===== src/rtl/vram_pkg.sv =====
// Shared types and widths for the video RAM arbiter.
//   VRAM_AW    - video RAM address width (8 KB)
//   VRAM_DW    - video RAM data width
//   vram_tag_t - owner tag carried alongside each RAM access in flight
package vram_pkg;

  localparam int unsigned VRAM_AW = 13;
  localparam int unsigned VRAM_DW = 8;

  typedef enum logic [1:0] {
    TAG_NONE = 2'd0,
    TAG_VID  = 2'd1,
    TAG_CPU  = 2'd2
  } vram_tag_t;

endpackage


===== src/rtl/sat_counter.sv =====
// Saturating up-counter with synchronous clear.
//   clk_pix - clock, rising edge
//   reset   - asynchronous active-high reset
//   clr     - synchronous clear, wins over inc
//   inc     - increment request; ignored once the count is all-ones
//   count   - current count
module sat_counter #(
  parameter int unsigned CNT_W = 16
) (
  input  logic             clk_pix,
  input  logic             reset,
  input  logic             clr,
  input  logic             inc,
  output logic [CNT_W-1:0] count
);

  logic [CNT_W-1:0] count_d;

  always_comb begin
    count_d = count;
    if (clr) begin
      count_d = '0;
    end else if (inc && (count != '1)) begin
      count_d = count + CNT_W'(1);
    end
  end

  always_ff @(posedge clk_pix or posedge reset) begin
    if (reset) begin
      count <= '0;
    end else begin
      count <= count_d;
    end
  end

endmodule


===== src/rtl/vram_arbiter.sv =====
// Arbitrates the single-port video RAM between the video fetcher and the Z80.
// One RAM access is granted per clk_pix; its result returns two edges later.
//   clk_pix, reset                   - clock and asynchronous active-high reset
//   vid_req/vid_addr                 - video fetch strobe and address
//   vid_data/vid_valid               - fetched byte, in request order
//   cpu_req/cpu_we/cpu_addr/cpu_wdata - CPU access, held until cpu_ack
//   cpu_rdata/cpu_ack/cpu_wait_n     - CPU completion and Z80 WAIT
//   ram_addr/ram_we/ram_wdata/ram_rdata - registered VRAM port
//   stat_clr/contention_cnt          - contention statistic
//   vid_overrun                      - sticky dropped-video flag
module vram_arbiter
  import vram_pkg::*;
#(
  parameter int unsigned CPU_MAX_WAIT = 4,
  parameter int unsigned CNT_W        = 16
) (
  input  logic               clk_pix,
  input  logic               reset,
  input  logic               vid_req,
  input  logic [VRAM_AW-1:0] vid_addr,
  output logic [VRAM_DW-1:0] vid_data,
  output logic               vid_valid,
  input  logic               cpu_req,
  input  logic               cpu_we,
  input  logic [VRAM_AW-1:0] cpu_addr,
  input  logic [VRAM_DW-1:0] cpu_wdata,
  output logic [VRAM_DW-1:0] cpu_rdata,
  output logic               cpu_ack,
  output logic               cpu_wait_n,
  output logic [VRAM_AW-1:0] ram_addr,
  output logic               ram_we,
  output logic [VRAM_DW-1:0] ram_wdata,
  input  logic [VRAM_DW-1:0] ram_rdata,
  input  logic               stat_clr,
  output logic [CNT_W-1:0]   contention_cnt,
  output logic               vid_overrun
);

  // Wide enough to hold CPU_MAX_WAIT, and never zero bits wide.
  localparam int unsigned WAIT_W = $clog2(CPU_MAX_WAIT + 2);

  logic               cpu_busy_q, cpu_busy_d;
  logic [WAIT_W-1:0]  wait_cnt_q, wait_cnt_d;
  logic               buf_valid_q, buf_valid_d;
  logic [VRAM_AW-1:0] buf_addr_q, buf_addr_d;
  vram_tag_t          tag0_q, tag0_d, tag1_q;
  logic               overrun_d;
  logic [VRAM_AW-1:0] ram_addr_d;
  logic               ram_we_d;
  logic [VRAM_DW-1:0] ram_wdata_d;
  logic               cpu_elig, cpu_force;
  logic               grant_cpu, grant_buf, grant_live;

  always_comb begin
    cpu_elig   = cpu_req && !cpu_busy_q;
    cpu_force  = cpu_elig && (wait_cnt_q >= WAIT_W'(CPU_MAX_WAIT));
    grant_cpu  = 1'b0;
    grant_buf  = 1'b0;
    grant_live = 1'b0;
    if (cpu_force) begin
      grant_cpu = 1'b1;
    end else if (buf_valid_q) begin
      grant_buf = 1'b1;
    end else if (vid_req) begin
      grant_live = 1'b1;
    end else if (cpu_elig) begin
      grant_cpu = 1'b1;
    end

    // Idle: address and write data hold, no write strobe.
    ram_addr_d  = ram_addr;
    ram_we_d    = 1'b0;
    ram_wdata_d = ram_wdata;
    tag0_d      = TAG_NONE;
    if (grant_cpu) begin
      ram_addr_d = cpu_addr;
      ram_we_d   = cpu_we;
      if (cpu_we) begin
        ram_wdata_d = cpu_wdata;
      end
      tag0_d = TAG_CPU;
    end else if (grant_buf) begin
      ram_addr_d = buf_addr_q;
      tag0_d     = TAG_VID;
    end else if (grant_live) begin
      ram_addr_d = vid_addr;
      tag0_d     = TAG_VID;
    end

    // A live request that lost goes to the defer slot if it is free or being drained now.
    buf_valid_d = buf_valid_q && !grant_buf;
    buf_addr_d  = buf_addr_q;
    overrun_d   = vid_overrun;
    if (vid_req && !grant_live) begin
      if (!buf_valid_d) begin
        buf_valid_d = 1'b1;
        buf_addr_d  = vid_addr;
      end else begin
        overrun_d = 1'b1;
      end
    end

    cpu_busy_d = cpu_busy_q;
    if (tag1_q == TAG_CPU) begin
      cpu_busy_d = 1'b0;
    end
    if (grant_cpu) begin
      cpu_busy_d = 1'b1;
    end

    wait_cnt_d = wait_cnt_q;
    if (grant_cpu) begin
      wait_cnt_d = '0;
    end else if (cpu_elig) begin
      wait_cnt_d = wait_cnt_q + WAIT_W'(1);
    end
  end

  always_ff @(posedge clk_pix or posedge reset) begin
    if (reset) begin
      ram_addr    <= '0;
      ram_we      <= 1'b0;
      ram_wdata   <= '0;
      tag0_q      <= TAG_NONE;
      tag1_q      <= TAG_NONE;
      vid_valid   <= 1'b0;
      vid_data    <= '0;
      cpu_ack     <= 1'b0;
      cpu_rdata   <= '0;
      cpu_busy_q  <= 1'b0;
      wait_cnt_q  <= '0;
      buf_valid_q <= 1'b0;
      buf_addr_q  <= '0;
      vid_overrun <= 1'b0;
    end else begin
      ram_addr    <= ram_addr_d;
      ram_we      <= ram_we_d;
      ram_wdata   <= ram_wdata_d;
      tag0_q      <= tag0_d;
      tag1_q      <= tag0_q;
      vid_valid   <= (tag1_q == TAG_VID);
      cpu_ack     <= (tag1_q == TAG_CPU);
      if (tag1_q == TAG_VID) begin
        vid_data <= ram_rdata;
      end
      if (tag1_q == TAG_CPU) begin
        cpu_rdata <= ram_rdata;
      end
      cpu_busy_q  <= cpu_busy_d;
      wait_cnt_q  <= wait_cnt_d;
      buf_valid_q <= buf_valid_d;
      buf_addr_q  <= buf_addr_d;
      vid_overrun <= overrun_d;
    end
  end

  assign cpu_wait_n = !(cpu_req && !cpu_ack);

  sat_counter #(
    .CNT_W(CNT_W)
  ) u_contention (
    .clk_pix(clk_pix),
    .reset  (reset),
    .clr    (stat_clr),
    .inc    (cpu_elig && !grant_cpu),
    .count  (contention_cnt)
  );

endmodule


===== config.mk =====
export PLATFORM = ihp-sg13g2
export DESIGN_NAME = vram_arbiter
export DESIGN_NICKNAME = d
export VERILOG_FILES = /design/src/rtl/vram_pkg.sv /design/src/rtl/sat_counter.sv /design/src/rtl/vram_arbiter.sv
export SDC_FILE = /design/constraint.sdc
export NUM_CORES = 1
export LEC_CHECK = 0
export ABC_CLOCK_PERIOD_IN_PS = 4500
export BUFFER_PORTS_ARGS = -buffer_cell sg13g2_buf_2
export CORE_UTILIZATION = 50
export DETAILED_ROUTE_END_ITERATION = 6
export PLACE_DENSITY = 0.87
export RECOVER_POWER = 25
export SLEW_MARGIN = 15
export SYNTH_ARGS = -nofsm -noshare
export SYNTH_HDL_FRONTEND = slang
export SYNTH_SLANG_ARGS = --single-unit

===== constraint.sdc =====
create_clock -name clk_pix -period 4.5 [get_ports clk_pix]
set_input_delay 0 -clock clk_pix [delete_from_list [all_inputs] [get_ports clk_pix]]
set_output_delay 0 -clock clk_pix [all_outputs]
set_load 0.01 [all_outputs]

# ---- Word level (Yosys, flattened, before mapping)
# Index checks and enable logic that the tools add are counted.
dict set report totals {
  in_bits 48
  wordCells 65
  regBits 79
  out_inout_bits 58
}
dict set report classes {
  bitwise 1
  muxes 23
  n_lt_le_gt_ge 1
  n_eq_ne 3
  n_reduce_logical 20
  addsub 2
}
# cell count
set op_table {}
lappend op_table {{13-bit 2-to-1 mux} 3}
lappend op_table {{16-bit 2-to-1 mux} 2}
lappend op_table {{16-bit by 1-bit adder with 16-bit output (second input constant)} 1}
lappend op_table {{16-bit != test (second input constant)} 1}
lappend op_table {{1-bit 2-to-1 mux} 15}
lappend op_table {{1-bit logical AND} 7}
lappend op_table {{1-bit zero test} 6}
lappend op_table {{3-bit 2-to-1 mux} 2}
lappend op_table {{2-bit AND reduction} 3}
lappend op_table {{2-bit nonzero test} 3}
lappend op_table {{3-bit by 1-bit adder with 3-bit output (second input constant)} 1}
lappend op_table {{3-bit >= comparator (second input constant)} 1}
lappend op_table {{3-bit nonzero test} 1}
lappend op_table {{2-bit by 1-bit == test with 1-bit output (second input constant)} 1}
lappend op_table {{2-bit == test (second input constant)} 1}
lappend op_table {{2-bit 2-to-1 mux} 1}
lappend op_table {{1-bit inverter} 1}

# ---- Longest topological paths before layout
dict set report depth {
  depth_word 11
  mapped_depth 7
  depth_no_buf 5
}

# ---- Modules after synthesis
# Synthesis repeated with hierarchy kept, for this count alone.
dict set report hier_totals {
  cells_unflattened 322
  hier_area_um2 6624.4
}
# module area_each_um2 n_inst cells_per_inst seq_area_each_um2
set modules_own_cells {}
lappend modules_own_cells {vram_arbiter 5062.2 1 225 3086.3}
lappend modules_own_cells {sat_counter 1562.2 1 97 783.8}

# ---- Worst setup path after synthesis
# Ideal clock, no wire load.
dict set report synth_timing {
  path_kind {flip-flop to flip-flop}
  startpoint {register u_contention.count[5]}
  endpoint {register u_contention.count[0]}
  path_buffers 0
  setup_slack_ps 3356
  period_less_slack_ps 1144
  arrival_time_ps 1021
  stages_incl_launch_ff 6
  setup_ps 124
  required_time_ps 4376
  cell_sequence {dfrbpq_1 > nand4_1 > or4_1 > o21ai_1 > xor2_1 > nor2_1}
}
dict set report synth_between {
  elab_chain_cells 3
}
# element line
set synth_rtl {}
lappend synth_rtl {{start, declared} sat_counter.sv:14} ;# output logic [CNT_W-1:0] count
lappend synth_rtl {{start signal, assigned} sat_counter.sv:32} ;# count <= count_d;
lappend synth_rtl {{16-bit != test} sat_counter.sv:23} ;# end else if (inc && (count != '1)) begin
lappend synth_rtl {{1-bit logical AND} sat_counter.sv:23}
lappend synth_rtl {{2-bit nonzero test (no line)} --}
# Every way passes these cells.
# A chain may end at the register's enable or synchronous reset.

# ---- Worst setup path in the final report
dict set report layout_timing {
  startpoint {register cpu_busy_q}
  endpoint {register buf_addr_q[8]}
}
dict set report layout_between {
  elab_chain_cells 8
}
# element line
set layout_rtl {}
lappend layout_rtl {{start, declared} vram_arbiter.sv:42} ;# logic cpu_busy_q, cpu_busy_d;
lappend layout_rtl {{start signal, assigned} vram_arbiter.sv:149} ;# cpu_busy_q <= cpu_busy_d;
lappend layout_rtl {{1-bit zero test (*)} vram_arbiter.sv:55} ;# cpu_elig = cpu_req && !cpu_busy_q;
lappend layout_rtl {{1-bit logical AND (*)} vram_arbiter.sv:55}
lappend layout_rtl {{1-bit logical AND (*)} vram_arbiter.sv:56} ;# cpu_force = cpu_elig && (wait_cnt_q >= WAIT_W'(CPU_MAX_WAIT));
lappend layout_rtl {{1-bit 2-to-1 mux} vram_arbiter.sv:60} ;# if (cpu_force) begin
lappend layout_rtl {{1-bit zero test} vram_arbiter.sv:91} ;# buf_valid_d = buf_valid_q && !grant_buf;
lappend layout_rtl {{1-bit logical AND} vram_arbiter.sv:91}
lappend layout_rtl {{1-bit inverter (no line)} --}
lappend layout_rtl {{2-bit AND reduction (no line) (*)} --}
lappend layout_rtl {{end signal, assigned} vram_arbiter.sv:152} ;# buf_addr_q <= buf_addr_d;
lappend layout_rtl {{end, declared} vram_arbiter.sv:45} ;# logic [VRAM_AW-1:0] buf_addr_q, buf_addr_d;
# Mark *: on every way between the ends. The rest lies on a longest branch, timed or not.

==> metrics.yaml <==
layout:
  layout-drive-gt1-share_pct: 18.1
  nNetsFinal: 546
  seq_area_sq_um: 3870
  fill_cells: 545
  fin_area_sq_um: 8510
  syn_to_final_growth_pct: 33.3
  multi_input_comb_area_sq_um: 2230
  n_antenna_cell: 0
yosys:
  ys.flop_type: "dfrbpq_1"
  yosysWarnings: 1
  syn_area_sq_um: 6380
  yosysUniqueCellTypes: 32
  syn_avg_cell_area_sq_um: 20.4
  yosysSeqAreaShare_pct: 60.6
  synth-seq-cells: 79
  syn_nets: 361
  syn_inst: 313
floorplan:
  start_util_pct: 51.8
  num_io_pins: 106
  coreArea_sq_um: 12300
  die_height_um: 148
  die_w_um: 148
  nWellTaps: 0
  die_area_sq_um: 21900
  rows: 29
grt:
  track_usage_pct: 8.68
  grt_pass1_wl_um: 21200
  grt_max_degree: 17
  grt_overflow_total: 0
  antenna_found_initial: 0
  first_global_vias: 3113
worst_setup_path:
  worstSetupStartpoint: "cpu_busy_q$_DFFE_PP0P_"
  required_ns: 4.72
  cpPeakStageDelay_ns: 0.37
  rrSetupSlack_ns: 3.05
  crit_arrival_ns: 1.67
  path_cells: "nand2b_1 -> nor2_2 -> xor2_1 -> nand2_2 -> mux2_1 -> dlygate4sd3_1"
  path_class: "reg2reg"
  r2r_end: "buf_addr_q[8]$_DFFE_PP0P_"
  end_kind: "flip-flop"
  reg2regPathDepth: 6
  rr_startpoint: "cpu_busy_q$_DFFE_PP0P_"
  cp_slowest_cell: "dlygate4sd3_1"
  cp_max_fo: 6
  cp-start-kind: "flip-flop"
  cp-endpoint: "buf_addr_q[8]$_DFFE_PP0P_"
detailed_routing:
  dr.pass1.iters: 5
  drc: 0
  drt_iter0_markers: 155
  vias: 2978
  wl_um: 13600
  viasPerCell: 5.99
  ant_nets: 0
  wl_per_cell_um: 27.3
job:
  maxCapViolCount: 0
power:
  clkPwrFrac_pct: 20.3
  sw_frac_of_total_pct: 20.9
  pwr-share-seq_pct: 60.6
  p_per_area_nw_per_um2: 255
  p_leak_nw: 308
  ir_drop_mv: 4.20
  pwr-share-comb_pct: 19.2
  p_int_mw: 1.72
  power.switching_uw: 453
placement:
  place_congestion: 0.556
  dpl_cell_area_sq_um: 7420
  port_buffers: 105
  dp_hpwl_um: 9720
clocking:
  cts_sinks: 79
  cts_tree: "done"
  cts-root-buf: "buf_4"
  path_clk_slew_ns: 0.03
  numCtsBuffers: 17
  ctsHoldBuffers: 47
  post_cts_resized: 0
  cts_setup_buffers: 0
  cts.htree.levels: 4
  clk_latency_ns: 0.33
  clk_path_buf_depth: 2
timing:
  fanout_violations: 1
  finalClockSkew_ns: 0.00414
  setup_tns_ns: 0
  max_freq_mhz: 689
  rsz0062_at_grt: "no"
  relSlewSlack_pct: 84.5
  period_needed_ns: 1.45
  hold_viol_final: 0
  finalCritPeriodShare_pct: 32.3
  setup_violations: 0
  worstMarginPinSlew_ns: 0.389
  slew_violations: 0
worst_hold_path:
  hp-class: "in2reg"
outcome:
  violations: "max-fanout violations"
  outcome: "complete, but fails checks"
## synthesized netlist by cell type (2+ instances only)
master | count | share of area (%)
nand2b_1 | 6 | 0.85
or4_1 | 2 | 0.45
inv_1 | 25 | 2.1
a221oi_1 | 13 | 3.0
nand2_1 | 19 | 2.2
nand3_1 | 8 | 1.1
o21ai_1 | 20 | 2.8
and3_1 | 2 | 0.40
nor2_1 | 14 | 1.6
mux2_1 | 38 | 11
nor2_2 | 2 | 0.34
buf_1 | 12 | 1.4
dfrbpq_1 | 79 | 61
nor3_1 | 9 | 1.3
and2_1 | 2 | 0.28
nor2b_1 | 4 | 0.57
xnor2_1 | 5 | 1.1
buf_2 | 3 | 0.43
nor4_2 | 2 | 0.68
buf_4 | 2 | 0.45
nand4_1 | 2 | 0.34
a21oi_1 | 32 | 4.5
xor2_1 | 3 | 0.68
## state kept, by name, indices dropped and copies added, names as in the netlist, 2 cells and up
signal and count:
tag0_q 2, u_contention.count 16, cpu_rdata 8, tag1_q 2
wait_cnt_q 3, ram_wdata 8, ram_addr 13, buf_addr_q 13
vid_data 8
## cell type report
| class | instances | share of cell area, % |
|---|---|---|
| sequential | 79 | 45.5 |
| multi-input combinational | 192 | 26.2 |
| timing repair buffer | 183 | 22.0 |
| clock buffer | 17 | 4.61 |
| inverter | 25 | 1.60 |
| clock inverter | 1 | 0.0640 |
## cells in the final DEF, fill, tap and decap left out, types with 2 or more instances in the layout
master	count
buf_1	72
dfrbpq_1	79
a221oi_1	13
xnor2_1	5
or4_1	2
o21ai_1	20
a21oi_1	32
xor2_1	3
and3_1	2
nand2_1	19
nand2b_1	6
nand3_1	8
buf_2	64
nand4_1	2
nor2_2	2
nor2b_1	4
and2_1	2
inv_1	26
nor3_1	9
nor4_2	2
nor2_1	14
dlygate4sd3_1	47
mux2_1	38
buf_8	16
## worst min-delay path by stage
stage	slack (ns)	to	cells past startpoint	startpoint
floorplan	0.04	cpu_wait_n	1	cpu_req
global placement	0.16	u_contention.count[2]$_DFFE_PP0P_	2	stat_clr
detailed placement	0.16	u_contention.count[2]$_DFFE_PP0P_	2	stat_clr
CTS	0.03	wait_cnt_q[2]$_DFFE_PP0P_	3	cpu_req
global route	0.04	wait_cnt_q[2]$_DFFE_PP0P_	3	cpu_req
finish	0.04	wait_cnt_q[2]$_DFFE_PP0P_	3	cpu_req
## power groups by stage
stage	combinational [mW]	clock [mW]	sequential, mW
global placement	0.387	0	1.32
floorplan	0.204	0	1.33
CTS	0.436	0.449	1.32
finish	0.416	0.440	1.31
detailed placement	0.401	0	1.32
global route	0.454	0.477	1.33
## cells by family (layout without fill, tap and decap cells)
logic type | Yosys count | in the layout | share of synthesized area (%)
buffers and inverters | 42 | 226 | 4.38
XOR/XNOR | 8 | 8 | 1.82
AND/OR/NAND/NOR | 77 | 77 | 11.1
flip-flops | 79 | 79 | 60.6
multiplexers | 39 | 39 | 11.1
AO/OA/AOI/OAI | 68 | 68 | 10.9
## critical path, delay by kind of cell, from the launching register on
| family | cells | cell delay (ns) |
|---|---|---|
| simple gates | 3 | 0.46 |
| buf+inv | 1 | 0.37 |
| flops | 1 | 0.19 |
| xor+xnor | 1 | 0.15 |
| mux | 1 | 0.15 |
## layer usage
| metal | vias to the layer above | part of all wire (%) | track usage (%) | wire length [um] |
|---|---|---|---|---|
| Metal4 | 2 | 2.6 | 0 | 351 |
| Metal2 | 1376 | 56 | 23.5 | 7580 |
| Metal3 | 75 | 42 | 12.6 | 5630 |
| Metal5 | - | 0.029 | 0 | 4 |
| Metal1 | 1525 | - | - | - |
## stage by stage
stage          setup WS [ns]  power [mW]  hold WS, ns  util (%)  instances
6_report                3.05        2.17       0.0375      69.1        497
5_1_grt                 2.96        2.26       0.0366      69.1        497
4_1_cts                 3.06        2.20       0.0269      69.7        497
3_5_place_dp            3.15        1.72        0.164      60.2        432
3_3_place_gp            3.22        1.71        0.159      60.2        432
2_1_floorplan           2.92        1.54       0.0441         -        313
(Power assumes the default switching activity.)
